### src/rtl/i2c_pkg.sv
// rtl/i2c_pkg.sv - shared states and constants for the I2C master controller
package i2c_pkg;

    typedef enum logic [3:0] {
        S_IDLE,
        S_START,
        S_ADDR,
        S_ADDR_ACK,
        S_WRITE,
        S_WRITE_ACK,
        S_READ,
        S_READ_NACK,
        S_STOP
    } state_t;

    localparam int PHASES_PER_BIT = 4;

    localparam logic READ  = 1'b1;
    localparam logic WRITE = 1'b0;

endpackage

### src/rtl/i2c_master_ctrl_if.sv
// rtl/i2c_master_ctrl_if.sv - command/done handshake and open-drain line controls
interface i2c_master_ctrl_if;
    import i2c_pkg::*;

    logic       cmd_valid;
    logic [6:0] addr;
    logic       rw;
    logic [7:0] data_wr;
    logic [7:0] data_rd;
    logic       busy;
    logic       done;
    logic       ack_err;
    logic       scl_o;
    logic       sda_o;
    logic       scl_i;
    logic       sda_i;

    modport master (
        input  cmd_valid, addr, rw, data_wr, scl_i, sda_i,
        output data_rd, busy, done, ack_err, scl_o, sda_o
    );

    modport slave (
        output cmd_valid, addr, rw, data_wr, scl_i, sda_i,
        input  data_rd, busy, done, ack_err, scl_o, sda_o
    );

endinterface

### src/rtl/i2c_tick_gen.sv
// rtl/i2c_tick_gen.sv - quarter-period divider with synchronous clear and hold
module i2c_tick_gen #(
    parameter int DIVIDE_BY = 4
) (
    input  logic clk,
    input  logic reset,
    input  logic clear,
    input  logic hold,
    output logic tick
);

    localparam int CW = $clog2(DIVIDE_BY);
    localparam logic [CW-1:0] LAST = CW'(DIVIDE_BY - 1);

    logic [CW-1:0] cnt;

    // Count 0..DIVIDE_BY-1; a held count freezes so a stretched phase lasts longer.
    always_ff @(posedge clk or posedge reset) begin
        if (reset) begin
            cnt <= '0;
        end else if (clear) begin
            cnt <= '0;
        end else if (!hold) begin
            cnt <= (cnt == LAST) ? '0 : cnt + CW'(1);
        end
    end

    assign tick = (cnt == LAST) && !hold;

endmodule

### src/rtl/i2c_master_ctrl.sv
// rtl/i2c_master_ctrl.sv - single-transaction I2C master; I2C_CLK_STRETCH_EN enables clock stretching
module i2c_master_ctrl #(
    parameter int DIVIDE_BY = 4
) (
    input  logic               clk,
    input  logic               reset,
    i2c_master_ctrl_if.master  bus
);
    import i2c_pkg::*;

    state_t     state, state_n;
    logic [1:0] phase;
    logic [2:0] bit_cnt;
    logic [6:0] addr_q;
    logic       rw_q;
    logic [7:0] data_q;
    logic [7:0] rx_q;
    logic [7:0] data_rd_q;
    logic       ack_err_q;
    logic       done_q;

    logic       accept;
    logic       tick;
    logic       slot_end;
    logic       in_slot;
    logic       hold;
    logic       scl_n;
    logic       sda_n;
    logic [7:0] addr_byte;

    assign accept    = (state == S_IDLE) && bus.cmd_valid;
    assign slot_end  = tick && (phase == 2'(PHASES_PER_BIT - 1));
    assign in_slot   = state inside {S_ADDR, S_ADDR_ACK, S_WRITE, S_WRITE_ACK, S_READ, S_READ_NACK};
    assign addr_byte = {addr_q, rw_q};

`ifdef I2C_CLK_STRETCH_EN
    assign hold = in_slot && ((phase == 2'd1) || (phase == 2'd2)) && !bus.scl_i;
`else
    logic unused_scl_i;
    assign hold         = 1'b0;
    assign unused_scl_i = bus.scl_i;
`endif

    i2c_tick_gen #(.DIVIDE_BY(DIVIDE_BY)) u_tick (
        .clk   (clk),
        .reset (reset),
        .clear (state == S_IDLE),
        .hold  (hold),
        .tick  (tick)
    );

    // Next state: every non-idle state ends on the last quarter of its slot.
    always_comb begin
        state_n = state;
        case (state)
            S_IDLE:      if (accept) state_n = S_START;
            S_START:     if (slot_end) state_n = S_ADDR;
            S_ADDR:      if (slot_end && bit_cnt == 3'd0) state_n = S_ADDR_ACK;
            S_ADDR_ACK:  if (slot_end) state_n = ack_err_q ? S_STOP : ((rw_q == READ) ? S_READ : S_WRITE);
            S_WRITE:     if (slot_end && bit_cnt == 3'd0) state_n = S_WRITE_ACK;
            S_WRITE_ACK: if (slot_end) state_n = S_STOP;
            S_READ:      if (slot_end && bit_cnt == 3'd0) state_n = S_READ_NACK;
            S_READ_NACK: if (slot_end) state_n = S_STOP;
            S_STOP:      if (slot_end) state_n = S_IDLE;
            default:     state_n = S_IDLE;
        endcase
    end

    // Line decode: bit slots pulse SCL high in q1/q2 and hold SDA for the whole slot.
    always_comb begin
        scl_n = 1'b1;
        sda_n = 1'b1;
        case (state)
            S_START: begin
                sda_n = !phase[1];
            end
            S_STOP: begin
                scl_n = (phase != 2'd0);
                sda_n = phase[1];
            end
            S_ADDR: begin
                scl_n = (phase == 2'd1) || (phase == 2'd2);
                sda_n = addr_byte[bit_cnt];
            end
            S_WRITE: begin
                scl_n = (phase == 2'd1) || (phase == 2'd2);
                sda_n = data_q[bit_cnt];
            end
            S_ADDR_ACK, S_WRITE_ACK, S_READ, S_READ_NACK: begin
                scl_n = (phase == 2'd1) || (phase == 2'd2);
            end
            default: begin
                scl_n = 1'b1;
                sda_n = 1'b1;
            end
        endcase
    end

    // State register plus command latch, phase/bit counters and SDA sampling at q1->q2.
    always_ff @(posedge clk or posedge reset) begin
        if (reset) begin
            state     <= S_IDLE;
            phase     <= 2'd0;
            bit_cnt   <= 3'd7;
            addr_q    <= 7'd0;
            rw_q      <= WRITE;
            data_q    <= 8'd0;
            rx_q      <= 8'd0;
            data_rd_q <= 8'd0;
            ack_err_q <= 1'b0;
            done_q    <= 1'b0;
        end else begin
            state  <= state_n;
            done_q <= 1'b0;
            if (accept) begin
                addr_q    <= bus.addr;
                rw_q      <= bus.rw;
                data_q    <= bus.data_wr;
                ack_err_q <= 1'b0;
                phase     <= 2'd0;
                bit_cnt   <= 3'd7;
            end else if (tick) begin
                phase <= phase + 2'd1;
                if (phase == 2'd1) begin
                    if ((state == S_ADDR_ACK || state == S_WRITE_ACK) && bus.sda_i)
                        ack_err_q <= 1'b1;
                    if (state == S_READ)
                        rx_q <= {rx_q[6:0], bus.sda_i};
                end
                if (slot_end) begin
                    bit_cnt <= (state_n != state) ? 3'd7 : bit_cnt - 3'd1;
                    if (state == S_STOP) begin
                        done_q <= 1'b1;
                        if (rw_q == READ && !ack_err_q)
                            data_rd_q <= rx_q;
                    end
                end
            end
        end
    end

    assign bus.scl_o   = scl_n;
    assign bus.sda_o   = sda_n;
    assign bus.busy    = (state != S_IDLE);
    assign bus.done    = done_q;
    assign bus.ack_err = ack_err_q;
    assign bus.data_rd = data_rd_q;

endmodule

### src/flat_wrapper.sv
// flat-port wrapper written by rule: the top's interface ports become plain ports
module i2c_master_ctrl_flat import i2c_pkg::*;
#(
    parameter int DIVIDE_BY = 4
)
  (clk, reset, bus_cmd_valid, bus_addr, bus_rw, bus_data_wr, bus_scl_i, bus_sda_i, bus_data_rd, bus_busy, bus_done, bus_ack_err, bus_scl_o, bus_sda_o);
  i2c_master_ctrl_if bus_i ();
  input  logic clk;
  input  logic reset;
  input wire logic [$bits(bus_i.cmd_valid)-1:0] bus_cmd_valid;
  input wire logic [$bits(bus_i.addr)-1:0] bus_addr;
  input wire logic [$bits(bus_i.rw)-1:0] bus_rw;
  input wire logic [$bits(bus_i.data_wr)-1:0] bus_data_wr;
  input wire logic [$bits(bus_i.scl_i)-1:0] bus_scl_i;
  input wire logic [$bits(bus_i.sda_i)-1:0] bus_sda_i;
  output wire logic [$bits(bus_i.data_rd)-1:0] bus_data_rd;
  output wire logic [$bits(bus_i.busy)-1:0] bus_busy;
  output wire logic [$bits(bus_i.done)-1:0] bus_done;
  output wire logic [$bits(bus_i.ack_err)-1:0] bus_ack_err;
  output wire logic [$bits(bus_i.scl_o)-1:0] bus_scl_o;
  output wire logic [$bits(bus_i.sda_o)-1:0] bus_sda_o;
  assign bus_i.cmd_valid = bus_cmd_valid;
  assign bus_i.addr = bus_addr;
  assign bus_i.rw = bus_rw;
  assign bus_i.data_wr = bus_data_wr;
  assign bus_i.scl_i = bus_scl_i;
  assign bus_i.sda_i = bus_sda_i;
  assign bus_data_rd = bus_i.data_rd;
  assign bus_busy = bus_i.busy;
  assign bus_done = bus_i.done;
  assign bus_ack_err = bus_i.ack_err;
  assign bus_scl_o = bus_i.scl_o;
  assign bus_sda_o = bus_i.sda_o;
  i2c_master_ctrl #(.DIVIDE_BY(DIVIDE_BY)) u_core (.clk(clk), .reset(reset), .bus(bus_i));
endmodule
### config.mk
export PLATFORM = ihp-sg13g2
export DESIGN_NAME = i2c_master_ctrl_flat
export DESIGN_NICKNAME = d
export VERILOG_FILES = /design/src/rtl/i2c_pkg.sv /design/src/rtl/i2c_master_ctrl_if.sv /design/src/rtl/i2c_tick_gen.sv /design/src/rtl/i2c_master_ctrl.sv /design/src/flat_wrapper.sv
export SDC_FILE = /design/constraint.sdc
export NUM_CORES = 1
export LEC_CHECK = 0
export BUFFER_PORTS_ARGS = -buffer_cell sg13g2_buf_2
export CAP_MARGIN = 20
export CORE_MARGIN = 25
export CORE_UTILIZATION = 35
export CTS_BUF_LIST = sg13g2_buf_8
export CTS_CLUSTER_DIAMETER = 120
export CTS_CLUSTER_SIZE = 7
export DETAILED_ROUTE_END_ITERATION = 10
export HOLD_SLACK_MARGIN = 0.1
export PLACE_DENSITY_LB_ADDON = 0.3
export SYNTH_ARGS = -nofsm -noshare
export SYNTH_HDL_FRONTEND = slang
export SYNTH_SLANG_ARGS = --single-unit
### constraint.sdc
create_clock -name clk -period 1.8 [get_ports clk]
set_input_delay 0.18 -clock clk [delete_from_list [all_inputs] [get_ports clk]]
set_output_delay 0.18 -clock clk [all_outputs]
set_load 0.02 [all_outputs]
Word level (Yosys, flattened, before mapping)
Index checks and enable logic that the tools add are counted.
{"block": "word_totals", "register_bits": 45, "input_bits": 21, "out_inout_bits": 13, "wordCells": 85}
{"block": "classes", "add_sub_neg": 3, "order_cmp": 1, "n_eq_ne": 13, "mux": 33, "bitwise": 1, "n_reduce_logical": 23}
{"operator": "two-way mux 4 bit", "count": 9}
{"operator": "one-hot mux 4 bit (8 select lines)", "count": 1}
{"operator": "== test 4 x 3 -> 1 bit (second input constant)", "count": 4}
{"operator": "two-way mux 3 bit", "count": 4}
{"operator": "two-way mux 1 bit", "count": 10}
{"operator": "two-way mux 2 bit", "count": 5}
{"operator": "nonzero test 2 bit", "count": 5}
{"operator": "== test 4 x 2 -> 1 bit (second input constant)", "count": 2}
{"operator": "binary-select mux 1 bit (select 3 bit)", "count": 2}
{"operator": "== test 2 bit (second input constant)", "count": 3}
{"operator": "OR reduction 6 bit", "count": 1}
{"operator": "logical AND 1 bit", "count": 5}
{"operator": "AND reduction 5 bit", "count": 1}
{"operator": "adder 2 x 1 -> 2 bit (second input constant)", "count": 2}
{"operator": "== test 4 x 1 -> 1 bit (second input constant)", "count": 1}
{"operator": "== test 4 bit (second input constant)", "count": 1}
{"operator": "logical NOT 4 bit", "count": 1}
{"operator": "< comparator 3 x 4 -> 1 bit (second input constant)", "count": 1}
{"operator": "!= test 4 bit", "count": 1}
{"operator": "one-hot mux 1 bit (4 select lines)", "count": 1}
{"operator": "AND reduction 4 bit", "count": 1}
{"operator": "nonzero test 4 bit", "count": 1}
{"operator": "logical NOT 3 bit", "count": 1}
{"operator": "AND reduction 3 bit", "count": 1}
{"operator": "8 further kinds", "count": 10}

Logic depth before layout (Yosys ltp)
Gate-level depths: netlist (run 1).
{"block": "depth", "depth_word": 10, "depth_mapped": 7, "ltp_nobuf": 4}

Cells and area by module
From an unflattened synthesis (run 1), not the netlist that was laid out.
{"block": "hier_totals", "cells_unflattened": 186, "hier_area_um2": 4029.8}
{"module": "i2c_master_ctrl", "n_inst": 1, "cells_per_inst": 176, "area_each_um2": 3852.0, "seq_area_each_um2": 2106.5}
{"module": "i2c_tick_gen", "n_inst": 1, "cells_per_inst": 10, "area_each_um2": 177.8, "seq_area_each_um2": 98.0}

Worst setup path after synthesis (run 1)
Ideal clock, no wire load.
{"block": "synth_timing", "kind": "register to output", "from": "reg u_core.bit_cnt[0]", "to": "out bus_sda_o", "arrival_ps": 981, "required_ps": 1620, "path_slack_ps": 639, "stages_incl_launch_ff": 6, "n_path_buf": 1, "cell_sequence": "dfrbpq_1 buf_1 mux4_1 nor2b_1 a21oi_1 a221oi_1"}
{"block": "synth_between", "elab_chain_cells": 3, "elab_cells_between_ends": 5, "cone_classes": "mux (5)"}
{"item": "start, declared", "line_no": "i2c_master_ctrl.sv:13", "rtl": "logic [2:0] bit_cnt;"}
{"item": "start signal, assigned", "line_no": "i2c_master_ctrl.sv:131", "rtl": "bit_cnt <= (state_n != state) ? 3'd7 : bit_cnt - 3'd1;"}
{"item": "binary-select mux 1 bit (select 3 bit) (on tied branches)", "line_no": "i2c_master_ctrl.sv:87, i2c_master_ctrl.sv:83"}
{"item": "two-way mux 1 bit (on tied branches)", "line_no": "i2c_master_ctrl.sv:87, i2c_master_ctrl.sv:83"}
{"item": "one-hot mux 1 bit (4 select lines) (*)", "line_no": "i2c_master_ctrl.sv:73", "rtl": "case (state)"}
{"item": "end, declared", "line_no": "flat_wrapper.sv:21", "rtl": "output wire logic [$bits(bus_i.sda_o)-1:0] bus_sda_o;"}
Mark *: on every way between the ends. The rest lies on a longest branch, timed or not. The select of a mux whose other input is x is not followed.

Final worst setup path (run 1)
Same ends and word-level chain as after synthesis.

==> metrics list, run 1 <==
- Placed Area: 4030 um2
* Detailed-route DRC error count: 0
- The clock reaches the later pin of the worst-skew pair after ~170 ps.
- Post-CTS repair timing setup buffer count: 0
- Mapped cell area: 3760 um2
- Buffers placed on the I/O ports in this run total 32.
- Counting every net in the synthesized netlist gives 186.
* Vias per cell: 6.07
- The total area inside the core boundary comes to 10,500 um2.
- The total overflow left after global routing is 0.
- Level count of the clock H-tree: 3
- TritonCTS built the clock tree.
- Starting utilization of the core area: 35.7%
* Count of pins on the block boundary: 34
* Cell chosen for the clock root: sg13g2_buf_8
* Final GP Congestion: 0.492
- Data on the critical path arrives at its endpoint at 1260 ps.
- After synthesis the netlist holds a flip-flop and latch count of 45.
- Counting the buffers created by CTS gives 9.
- For this run, the total global-route usage over all layers was measured as around 3.5%.
* Die width: 154 um
- Resize count post-CTS: 0
* Count of filler cells inserted in the layout: 652
* Final Max Tran Viols: 0
* Length of the first detailed-routing pass in iterations: 4
- In this run the remaining antenna-violating nets after routing total 0.
* Well Taps: 0
- Setup repair after global routing left no endpoint under its margin.
- Worst r2r path cells: 4
- Count of cells along the worst hold path: 2
- Power spread over the standard cell area amounts to around 460 nW/um2.
- Counting distinct cell types in the post-synthesis netlist gives 31.
- Worst-margin pin slew: approximately 340 ps
- For the final database, setup skew stands at 1.94 ps.
- Placement row count: 27
* Total area of sequential cells: ~2200 um2
* Drt initial violations: 45
- Rel. slew slack: 86.3%
* Endpoint class of the critical path: output port
* Maximum vdd drop: 3.65 mV
* Max-fanout violation count: 0
* Startpoint types: flop
* Synth Area per Inst: 22.8 um2
* Vias after detailed routing: 1,287
* Metal4 layer wire length in the routed design: 22 um
* Post-DP HPWL: about 4.5 mm
- After detailed routing, the average wire length per cell comes to 26.9 um.
- Count of synthesis-stage warnings from yosys: 1
* Hold Violations, Final: 0
- After detailed routing, the total wire length is ~5.7 mm.
* LEAKAGE: 0.413 uW
* Metal2 layer wirelength in the final routing: 2.87 mm
- The min-delay analysis places its worst path in the category in2reg.
- In the final layout, the multi-input gates occupy 1410 um2.
- In the final timing run, aggregate negative setup slack is 0 ps.
* Largest net degree at the start of global routing: 9
* Sequential element share of the synthesized area: between 50% and 60%
- Hold bufs inserted after CTS: 0
* FMAX: approximately 690 MHz
* Antenna diode count: 0
* Critical path start-end classification: reg2out
- Wire length of the first global-routing pass: 9.05 mm
- Synthesis produced 165 cells.
- After detailed routing, the Metal3 layer carries approximately 2.8 mm of wire.
- Via count of the first global-routing pass: 1,384
- Clock-pin slew was measured on the worst setup and hold paths at roughly 30 ps.
- Setup violations remaining at the end of the flow were counted as 0.
- In this run the worst path has a maximum fanout of 8.
- Max Buffers Root-to-Sink: 2
* Fin crit share: 79.9%
- The die covers between 20,000 and 25,000 um2.
- Post-layout min period: 1440 ps
- The finished cells cover 4260 um2.
- Relative to the synthesized area, the layout overhead comes to 13.1%.
* Run status: finished clean
* Fraction of final layout cells with drive strength greater than 1: 21.7%
* Max layer used: Metal4
* Die Height: 154 um
* Number of antenna violations at the first check in global routing: 0
- For this run, the post-layout net count is 232.
- Among all flip-flop cells after synthesis, the most frequent one is sg13g2_dfrbpq_1.
- Max-cap violations: 0
- Num Clock Sinks: 45
* Worst EP required: 1620 ps
## cell usage after synthesis (3+ instances only)
| cell type | count | area, um2 |
|---|---|---|
| sg13g2_mux2_1 | 33 | 599 |
| sg13g2_nor2_1 | 11 | 79.8 |
| sg13g2_inv_1 | 5 | 27.2 |
| sg13g2_nand2b_1 | 4 | 36.3 |
| sg13g2_dfrbpq_1 | 45 | 2200 |
| sg13g2_nor4_1 | 4 | 43.5 |
| sg13g2_nand3_1 | 3 | 27.2 |
| sg13g2_o21ai_1 | 5 | 45.4 |
| sg13g2_nand2_1 | 8 | 58.1 |
| sg13g2_a21oi_1 | 10 | 90.7 |
| sg13g2_buf_1 | 5 | 36.3 |
| sg13g2_xor2_1 | 3 | 43.5 |
| sg13g2_mux4_1 | 4 | 152 |
| sg13g2_buf_2 | 3 | 27.2 |
## sequential cells by signal, summed over array words and instances (netlist names)
name	cells
u_core.bus.data_rd	8
u_core.bus.done	1
u_core.state	4
u_core.phase	2
u_core.bit_cnt	3
u_core.addr_q	7
u_core.u_tick.cnt	2
u_core.bus.ack_err	1
u_core.rx_q	8
u_core.rw_q	1
u_core.data_q	8
## logic make-up (layout without fill, tap and decap cells)
kind of cell    Yosys count  after routing  share of synthesized area (%)
mux                      37             37                           20.0
compound gates           18             18                           4.67
buf+inv                  15             62                           4.00
xor+xnor                  4              4                           1.54
simple gates             46             46                           11.3
flops                    45             45                           58.6
## where the power goes
group          switching (uW)  internal, uW  total (uW)
combinational            16.4          12.8        29.3
sequential                  0          1330        1330
clock                     236           372         609
total                     253          1720        1970
## layout by cell type (no fill, tap or decap), types with 2 or more instances in the layout
master and n:
sg13g2_nand4_1 2, sg13g2_mux4_1 4, sg13g2_nand3_1 3, sg13g2_xor2_1 3
sg13g2_nand2_1 8, sg13g2_buf_1 12, sg13g2_nor2_1 11, sg13g2_buf_2 33
sg13g2_nor2b_1 2, sg13g2_o21ai_1 5, sg13g2_or2_1 2, sg13g2_inv_1 8
sg13g2_nand2b_1 4, sg13g2_mux2_1 33, sg13g2_a21oi_1 10, sg13g2_a21o_1 2
sg13g2_dfrbpq_1 45, sg13g2_buf_8 9, sg13g2_nor4_1 4, sg13g2_nor3_1 2
## metrics by stage
step / hold slack [ps] / total power (uW) / std cells / setup slack, ps / util (%)
final: 198 / 1970 / 212 / 361 / 40.4
after global routing: 184 / 2030 / 212 / 275 / 40.4
after CTS: 186 / 1990 / 212 / 344 / 40.4
after detailed placement: 310 / 1380 / 200 / 508 / 38.2
after global placement: 308 / 1380 / 200 / 513 / 38.2
after floorplan: 293 / 1360 / 165 / 627 / -
## worst max-delay path, cell delays in order, from the launching register on
cell and delay, ps:
sg13g2_dfrbpq_1 300, sg13g2_buf_1 170, sg13g2_mux4_1 240, sg13g2_nor2b_1 70, sg13g2_a21oi_1 80, sg13g2_a221oi_1 100, sg13g2_buf_2 120
## path summary, 6_finish.rpt
check                                         to                  start  slack (ps)
setup / recovery                       bus_sda_o      u_core.bit_cnt[0]         360
hold / removal                  u_core.addr_q[3]            bus_addr[3]         200
setup reg to reg           u_core.bus.data_rd[5]        u_core.state[2]         520
hold reg to reg            u_core.bus.data_rd[3]  u_core.bus.data_rd[3]         310
max in group asynchronous        u_core.state[0]                  reset         990
min in group asynchronous         u_core.rx_q[0]                  reset         360
## cell type report
type                            instances  share of cell area (%)
Inverter                                5                   0.639
Timing Repair Buffer                   45                    9.08
Clock buffer                            9                    4.99
Sequential cell                        45                    51.8
Multi-Input combinational cell        105                    33.1
Clock inverter                          3                   0.384
## metal layers
metal   vias to the layer above  GRT usage (%)
Metal1                      722              -
Metal2                      559           7.74
Metal3                        6           6.37
Metal4                        0              0
Metal5                        -              0
No activity file was read; power rests on OpenSTA's default activity.
==> run 2, diff against run 1 <==
ABC_AREA = 1   (was not set)
clock period = 1.3 ns   (was 1.8 ns; I/O delays follow)
==> run 2 against run 1 <==
  * Hold slack lost 78 ps
  * Synthesized cell count up 50%
  * Highest routed layer unchanged
  * Clock power is 41% higher
==> metrics list, run 2 <==
- Run status: finished clean
- Hold bufs inserted after CTS: 0
- Mean routed wirelength per cell: 21.9 um
- Final Max Tran Viols: 0
* Routed Wire Length: 6.80 mm
- In the routed layout, each cell is associated on average with a via count of 5.52.
- sg13g2_dfrbpq_1 is the most common cell in the netlist.
- Max FO, Critical Path: 5
- The floorplan step defined a die boundary enclosing 24,500 um2.
- Post-DP HPWL: 5.28 mm
- 34 I/O pins were placed.
- Post-synthesis compound-gate area fraction: approximately an eighth
- Max Buffers Root-to-Sink: 2
* Cell chosen for the clock root: sg13g2_buf_8
* FMAX: 823 MHz
- TritonCTS built the clock tree.
* Rel. slew slack: 92.1%
- Remaining global-route overflow: 0
* Hold Crit Start: bus_addr[6]
* Final setup violating endpoints: 0
* Post-synthesis register bit count: 45
* Total area of sequential cells: 2210 um2
* Well Taps: 0
* Global-route usage over all layers: 4.00%
* Gate count of the mapped netlist: about 250
* Setup slack on the worst flop-to-flop path: 160 ps
- The layout has 682 filler cells.
* Final GP Congestion: 0.482
- The top cell types in the final layout, fill and taps aside, are sg13g2_buf_2, sg13g2_dfrbpq_1, sg13g2_nand2_1, sg13g2_inv_1, sg13g2_o21ai_1.
- The top cell type by area accounts for 55.5% of the synthesized area.
- The number of max-fanout violations in the final report was 0.
* Most used standard cells in the synthesized netlist: sg13g2_dfrbpq_1, sg13g2_nand2_1, sg13g2_inv_1
* Prevailing post-synth register cell: sg13g2_dfrbpq_1
- Metal4 layer wire length in the routed design: 124 um
- The worst register-to-register path begins at u_core.state[1].
* Mapped cell area: between 3000 and 4000 um2
- After detailed placement, the design holds a cell count of 297.
- The number of different library cells used by synthesis comes to 27.
- The first global-routing pass estimated ~11 mm of wire.
- Post-layout min period: 1220 ps
- Clock buffers created by TritonCTS: 9
* P per Cell Area: 983 nW/um2
* Antenna diode count: 0
* Largest net degree at the start of global routing: 9
- At the pin with the least slew margin, the transition time is between 150 and 200 ps.
* Number of antenna violations at the first check in global routing: 0
- For this configuration, the core starts out at a cell density of 36.7%.
* Multi-input logic area: 1510 um2
- After synthesis, the cell types taking the most area are sg13g2_dfrbpq_1, sg13g2_nand2_1, sg13g2_o21ai_1.
- The final number of hold-violating endpoints is 0.
- ANT nets after route: 0
- LEAKAGE: 0.406 uW
- After detailed routing, the Metal3 layer carries 3.04 mm of wire.
- Relative area change from synthesis to final layout: 17.4%
* Worst EP required: around 1200 ps
- The floorplan has 27 rows.
- Data on the critical path arrives at its endpoint at 1090 ps.
* Maximum vdd drop: 9.62 mV
* Crit-path cells: inv_2, buf_2, o21ai_1, a21oi_1, or2_1, o21ai_1, nand3_1, buf_2
* Length of the first detailed-routing pass in iterations: 4
* Launch point of the critical path: u_core.bit_cnt[2]
- In the finished design, the share of the clock period the worst path needs comes to approximately 93%.
* Worst-Skew Late Latency: 180 ps
- The worst setup path is captured at an output port.
* Synth Area per Inst: 16.1 um2
* Sequential element share of the synthesized area: 55.5%
* Final-layout worst hold slack: between 100 and 150 ps
- Level count of the clock H-tree: 3
- Drt initial violations: 76
- For this run, the slowest stage of the critical path takes 190 ps.
- The routed layout has 1,712 vias.
- Number of input and output port buffers inserted: 32
* Count of synthesis-stage warnings from yosys: 1
- Largest area contributor in the synthesized netlist: sg13g2_dfrbpq_1
- Post-route setup TNS: 0 ps
- The critical path is of the reg2out type.
- The net count of the finished layout is 330.
- The slowest stage of the critical path is the sg13g2_dfrbpq_2 cell.
* Clk pin slew, worst setup/hold paths: 30 ps
- Multiplexer share of the synthesized area: 4.57%
* Worst r2r path cells: 6
- Largest family of logic cells by synthesized area: simple AND/OR/NAND/NOR gates
- The clock arrives with 4.03 ps of skew.
- Most frequent standard cell in the layout excluding fill and tap cells: sg13g2_buf_2
- Share of synthesized cell area in and, or, nand and nor gates: 20.4%
- Xor and xnor area share after synthesis: 0.365%
- Synthesis produced a netlist with a net count of about 270.
- Core Box Area: around 11,000 um2
* Num Clock Sinks: 45
* Die width: 157 um
- The number of global-route vias before repair was 1,743.
- After detailed routing, the number of remaining DRC violations is 0.
- Max-cap violations: 0
* Metal2 layer wirelength in the final routing: ~3.6 mm
- Die Height: 157 um
- Count of cells along the worst hold path: 3
- Excluding fillers, the count of instances in the completed layout stands at 310.
- Startpoint types: flop
- Fraction of final layout cells with drive strength greater than 1: between 20% and 30%
* Hold/Removal Path Class: in2reg
[run 2: report_power, final]
group / total (uW) / switching (uW) / internal [uW]
Combinational: 1110 / 632 / 479
Clock: 859 / 344 / 515
Sequential: 2610 / 168 / 2440
[run 2: critical path, delay by kind of cell, from the launching register on]
kind,cells,cell delay [ps]
AO/OA/AOI/OAI,3,210
buffers and inverters,3,280
flip-flops,1,190
AND/OR/NAND/NOR,2,220
[run 2: final timing paths]
| check | endpoint |
|---|---|
| worst max-delay path | bus_sda_o |
| worst min-delay path | u_core.addr_q[6] |
| worst max register to register | u_core.addr_q[4] |
| worst min register to register | u_core.u_tick.cnt[0] |
| max in group asynchronous | u_core.bus.data_rd[5] |
| min in group asynchronous | u_core.data_q[1] |
[run 2: stage by stage]
step / utilization (%) / area (um2) / setup WS [ps] / total power, uW
floorplan: - / 3970 / 151 / 3380
global placement: 40.3 / 4370 / 131 / 3680
detailed placement: 40.3 / 4370 / 119 / 3700
CTS: 42.5 / 4600 / 5.62 / 4580
global route: 43.1 / 4660 / -7.64 / 4850
finish: 43.1 / 4660 / 84.7 / 4580
[run 2: layer usage]
| layer | vias to the layer above | global-route usage, % | share of wire (%) |
|---|---|---|---|
| Metal1 | 961 | - | - |
| Metal2 | 716 | 9.88 | 53 |
| Metal3 | 35 | 6.51 | 45 |
| Metal4 | 0 | 0 | 1.8 |
| Metal5 | - | 0 | 0 |
[run 2: cell families after synthesis]
family,after synthesis
xor+xnor,1
flops,45
compound gates,50
mux,10
buf+inv,42
simple gates,99
[run 2: layout make-up]
cell class	instances	share of cell area (%)
inverter	34	4.24
multi-input combinational	160	32.3
clock inverter	3	0.350
sequential	45	47.4
timing repair buffer	59	11.1
clock buffer	9	4.55
[run 2: timing repair]
item / in CTS / in global routing
setup endpoints to repair: 1 / 11
setup buffers: 0 / 1
resized for setup: 2 / 18
pin swaps: 0 / 1
==> run 3, diff against run 2 <==
--- a/constraint.sdc
+++ b/constraint.sdc
@@ -3,2 +3,2 @@
 set_output_delay 0.13 -clock clk [all_outputs]
-set_load 0.02 [all_outputs]
+set_load 0.1 [all_outputs]
==> run 3 against run 2 <==
  * Global-route usage about the same
  * Maximum frequency down 2.6%
  * Largest power group unchanged
  * Worst setup slack worse by 33 ps
  * Via count up 4.0%
  * Critical path depth up 1
  * Combinational power up 36%
  * Die area unchanged
  * Cell area up 4.6%
==> metrics list, run 3 (same netlist as run 2, synthesis figures left out) <==
- Max-cap violations in this run came to 0.
- Cells with a size suffix above 1 make up about a quarter of the layout.
- The net count of the finished layout is 344.
- The core region is 10,800 um2.
* Critical path start-end classification: reg2out
- For this block, the routed nets add up to 7.01 mm of wire.
- Hold bufs inserted after CTS: 0
* Metal4 layer wire length in the routed design: 152 um
- After detailed routing, the average wire length per cell comes to roughly 21 um.
- Layout Cells excl Fill: 327
- After legalization and detailed placement, the total HPWL measured 5.34 mm.
- Worst EP required: 1170 ps
- The final number of hold-violating endpoints is 0.
- From bottom edge to top edge, the die measures 157 um.
- Count of pins on the block boundary: 34
* Antenna diode count: 0
- Endpoint class of the critical path: output port
- Most repeated library cell on the critical path: sg13g2_nand2_2
- Remaining global-route overflow: 0
* Unrepaired setup endpoints after global routing: true
- Drt initial violations: 71
* Largest net degree at the start of global routing: 9
- Length of the first detailed-routing pass in iterations: 4
- In this run, CTS created clock tree buffers numbering 9.
* LEAKAGE: about 0.4 uW
* Hold/Removal Path Class: in2reg
- Across all layers, the routed design uses 1,781 vias.
* Vias per cell: 5.45
- The die covers 24,500 um2.
* Max FO, Critical Path: 4
- For this design, the sink count on the clock tree is 45.
- Global-route usage over all layers: 4.03%
- Number of antenna violations at the first check in global routing: 0
- Clock-pin slew was measured on the worst setup and hold paths at 30 ps.
- Launch point of the critical path: u_core.state[0]
- The completed layout was analyzed and its total power is roughly 5000 uW.
- CTS built an H-tree with a depth of 3.
- After detailed routing, no signal wire sits above Metal4.
- The routed design uses 3.10 mm of Metal3 wire.
* CP max stage delay: 210 ps
- Number of input and output port buffers inserted: 32
- Before CTS, the worst setup slack after placement is 70.2 ps.
- Buffering stage count on the worst path with inverters included: 2
* Fin crit share: ~96%
- Post-layout min period: 1250 ps
- Worst-margin pin slew: 218 ps
- In this run the critical register-to-register path is launched from u_core.phase[0].
- During tapcell insertion the tool placed 0 well taps.
* Metal2 layer wirelength in the final routing: 3.76 mm
- The number of max-fanout violations in the final report came to 0.
- Among all stages on the critical path, the largest delay is contributed by sg13g2_dfrbpq_2.
- Crit-path cells: buf_1, nand2_2, nor2_2, nand2_2, nand2_2, nor3_2, nor2_1, nand3_1, buf_8
- The later pin in the worst-skew pair is clocked with a latency of roughly 170 ps.
* Run status: finished clean
- Relative area change from synthesis to final layout: 22.7%
- TritonCTS built the clock tree.
* Die width: 157 um
- The congestion estimate from routability-driven global placement came to 0.488.
- CP arrival: roughly 1100 ps
* ANT nets after route: 0
* Wire length of the first global-routing pass: 10.7 mm
- Across all setup checks in the final design, the least slack found is 51.8 ps.
* Final-layout worst hold slack: 123 ps
- Rel. slew slack: 91.3%
- The number of global-route vias before repair is 1,721.
* Hold Crit Start: bus_addr[6]
* Most frequent cells in the layout: sg13g2_dfrbpq_1, sg13g2_buf_2, sg13g2_inv_1, sg13g2_nand2_1, sg13g2_buf_1
* Detailed-route DRC error count: 0
- Power spread over the standard cell area amounts to 1030 nW/um2.
- Setup violations remaining at the end of the flow were counted as 0.
* Starting utilization of the core area: approximately 37%
- The clock arrives with 2.78 ps of skew.
- Largest delay contributor family on the critical path: simple AND/OR/NAND/NOR gates
* FMAX: 801 MHz
* Most frequent standard cell in the layout excluding fill and tap cells: sg13g2_dfrbpq_1
- Final Max Tran Viols: 0
* Maximum vdd drop: about 13 mV
- The clock passes through at most 2 buffers.
- STA classifies the critical path startpoint as a flop.
* Cell chosen for the clock root: sg13g2_buf_8
- The number of placed instances, taps included, is 300.
- After floorplanning, the core was divided into 27 placement rows.
==> run 3: cell types whose count changed in the layout (fill, tap and decap cells not counted), sizes merged <==
cell / before / now
buf: 68 / 82
inv: 37 / 40
==> run 3: worst paths after layout <==
| check | depth (start not counted) | endpoint | slack (ps) |
|---|---|---|---|
| min reg2reg | 1 | u_core.u_tick.cnt[0] | 280 |
| max in group asynchronous | 4 | u_core.addr_q[3] | 680 |
| max | 9 | bus_sda_o | 50 |
| max reg2reg | 10 | u_core.bit_cnt[1] | 100 |
| min | 3 | u_core.addr_q[6] | 120 |
| min in group asynchronous | 2 | u_core.rx_q[0] | 290 |
==> run 3: worst register-to-register path: stages, from the launching register on <==
cell	delay, ps
sg13g2_dfrbpq_1	210
sg13g2_nand2_1	100
sg13g2_inv_1	70
sg13g2_nand2_2	70
sg13g2_buf_1	150
sg13g2_nand2_1	90
sg13g2_nand3_1	120
sg13g2_nand3_1	70
sg13g2_nand2_1	70
sg13g2_nand2_1	60
sg13g2_a21oi_1	60
==> run 3: area by class of cell <==
cell class	count	area, um2
clock buffers	9	212
clock inverters	6	32.7
fillers	674	5950
inverters	34	203
multi-input cells	160	1530
flip-flops and latches	45	2220
repair buffers	73	686
==> run 3: timing repair <==
item / 4_1_cts / 5_1_grt
endpoints found under the setup margin: 1 / 11
pin swaps: 2 / 9
resized for setup: 6 / 15
setup buffers: 1 / 11
==> run 3: through the flow <==
step                utilization (%)  cell area [um2]  setup TNS (ps)
floorplan                         -             4010           -78.0
global placement               41.1             4450               0
detailed placement             41.1             4450               0
CTS                            43.7             4730               0
global route                   45.0             4880           -51.0
finish                         45.0             4880               0
==> run 3: power breakdown <==
group          internal [uW]  total, uW  switching (uW)
registers               2450       2610             165
clock network            523        886             363
logic                    608       1510             897
total                   3580       5000            1430
==> run 3: layer usage <==
| layer | vias up | global-route usage [%] |
|---|---|---|
| Metal2 | 770 | 10.2 |
| Metal1 | 993 | - |
| Metal3 | 18 | 6.36 |
| Metal4 | 0 | 0 |
| Metal5 | - | 0 |
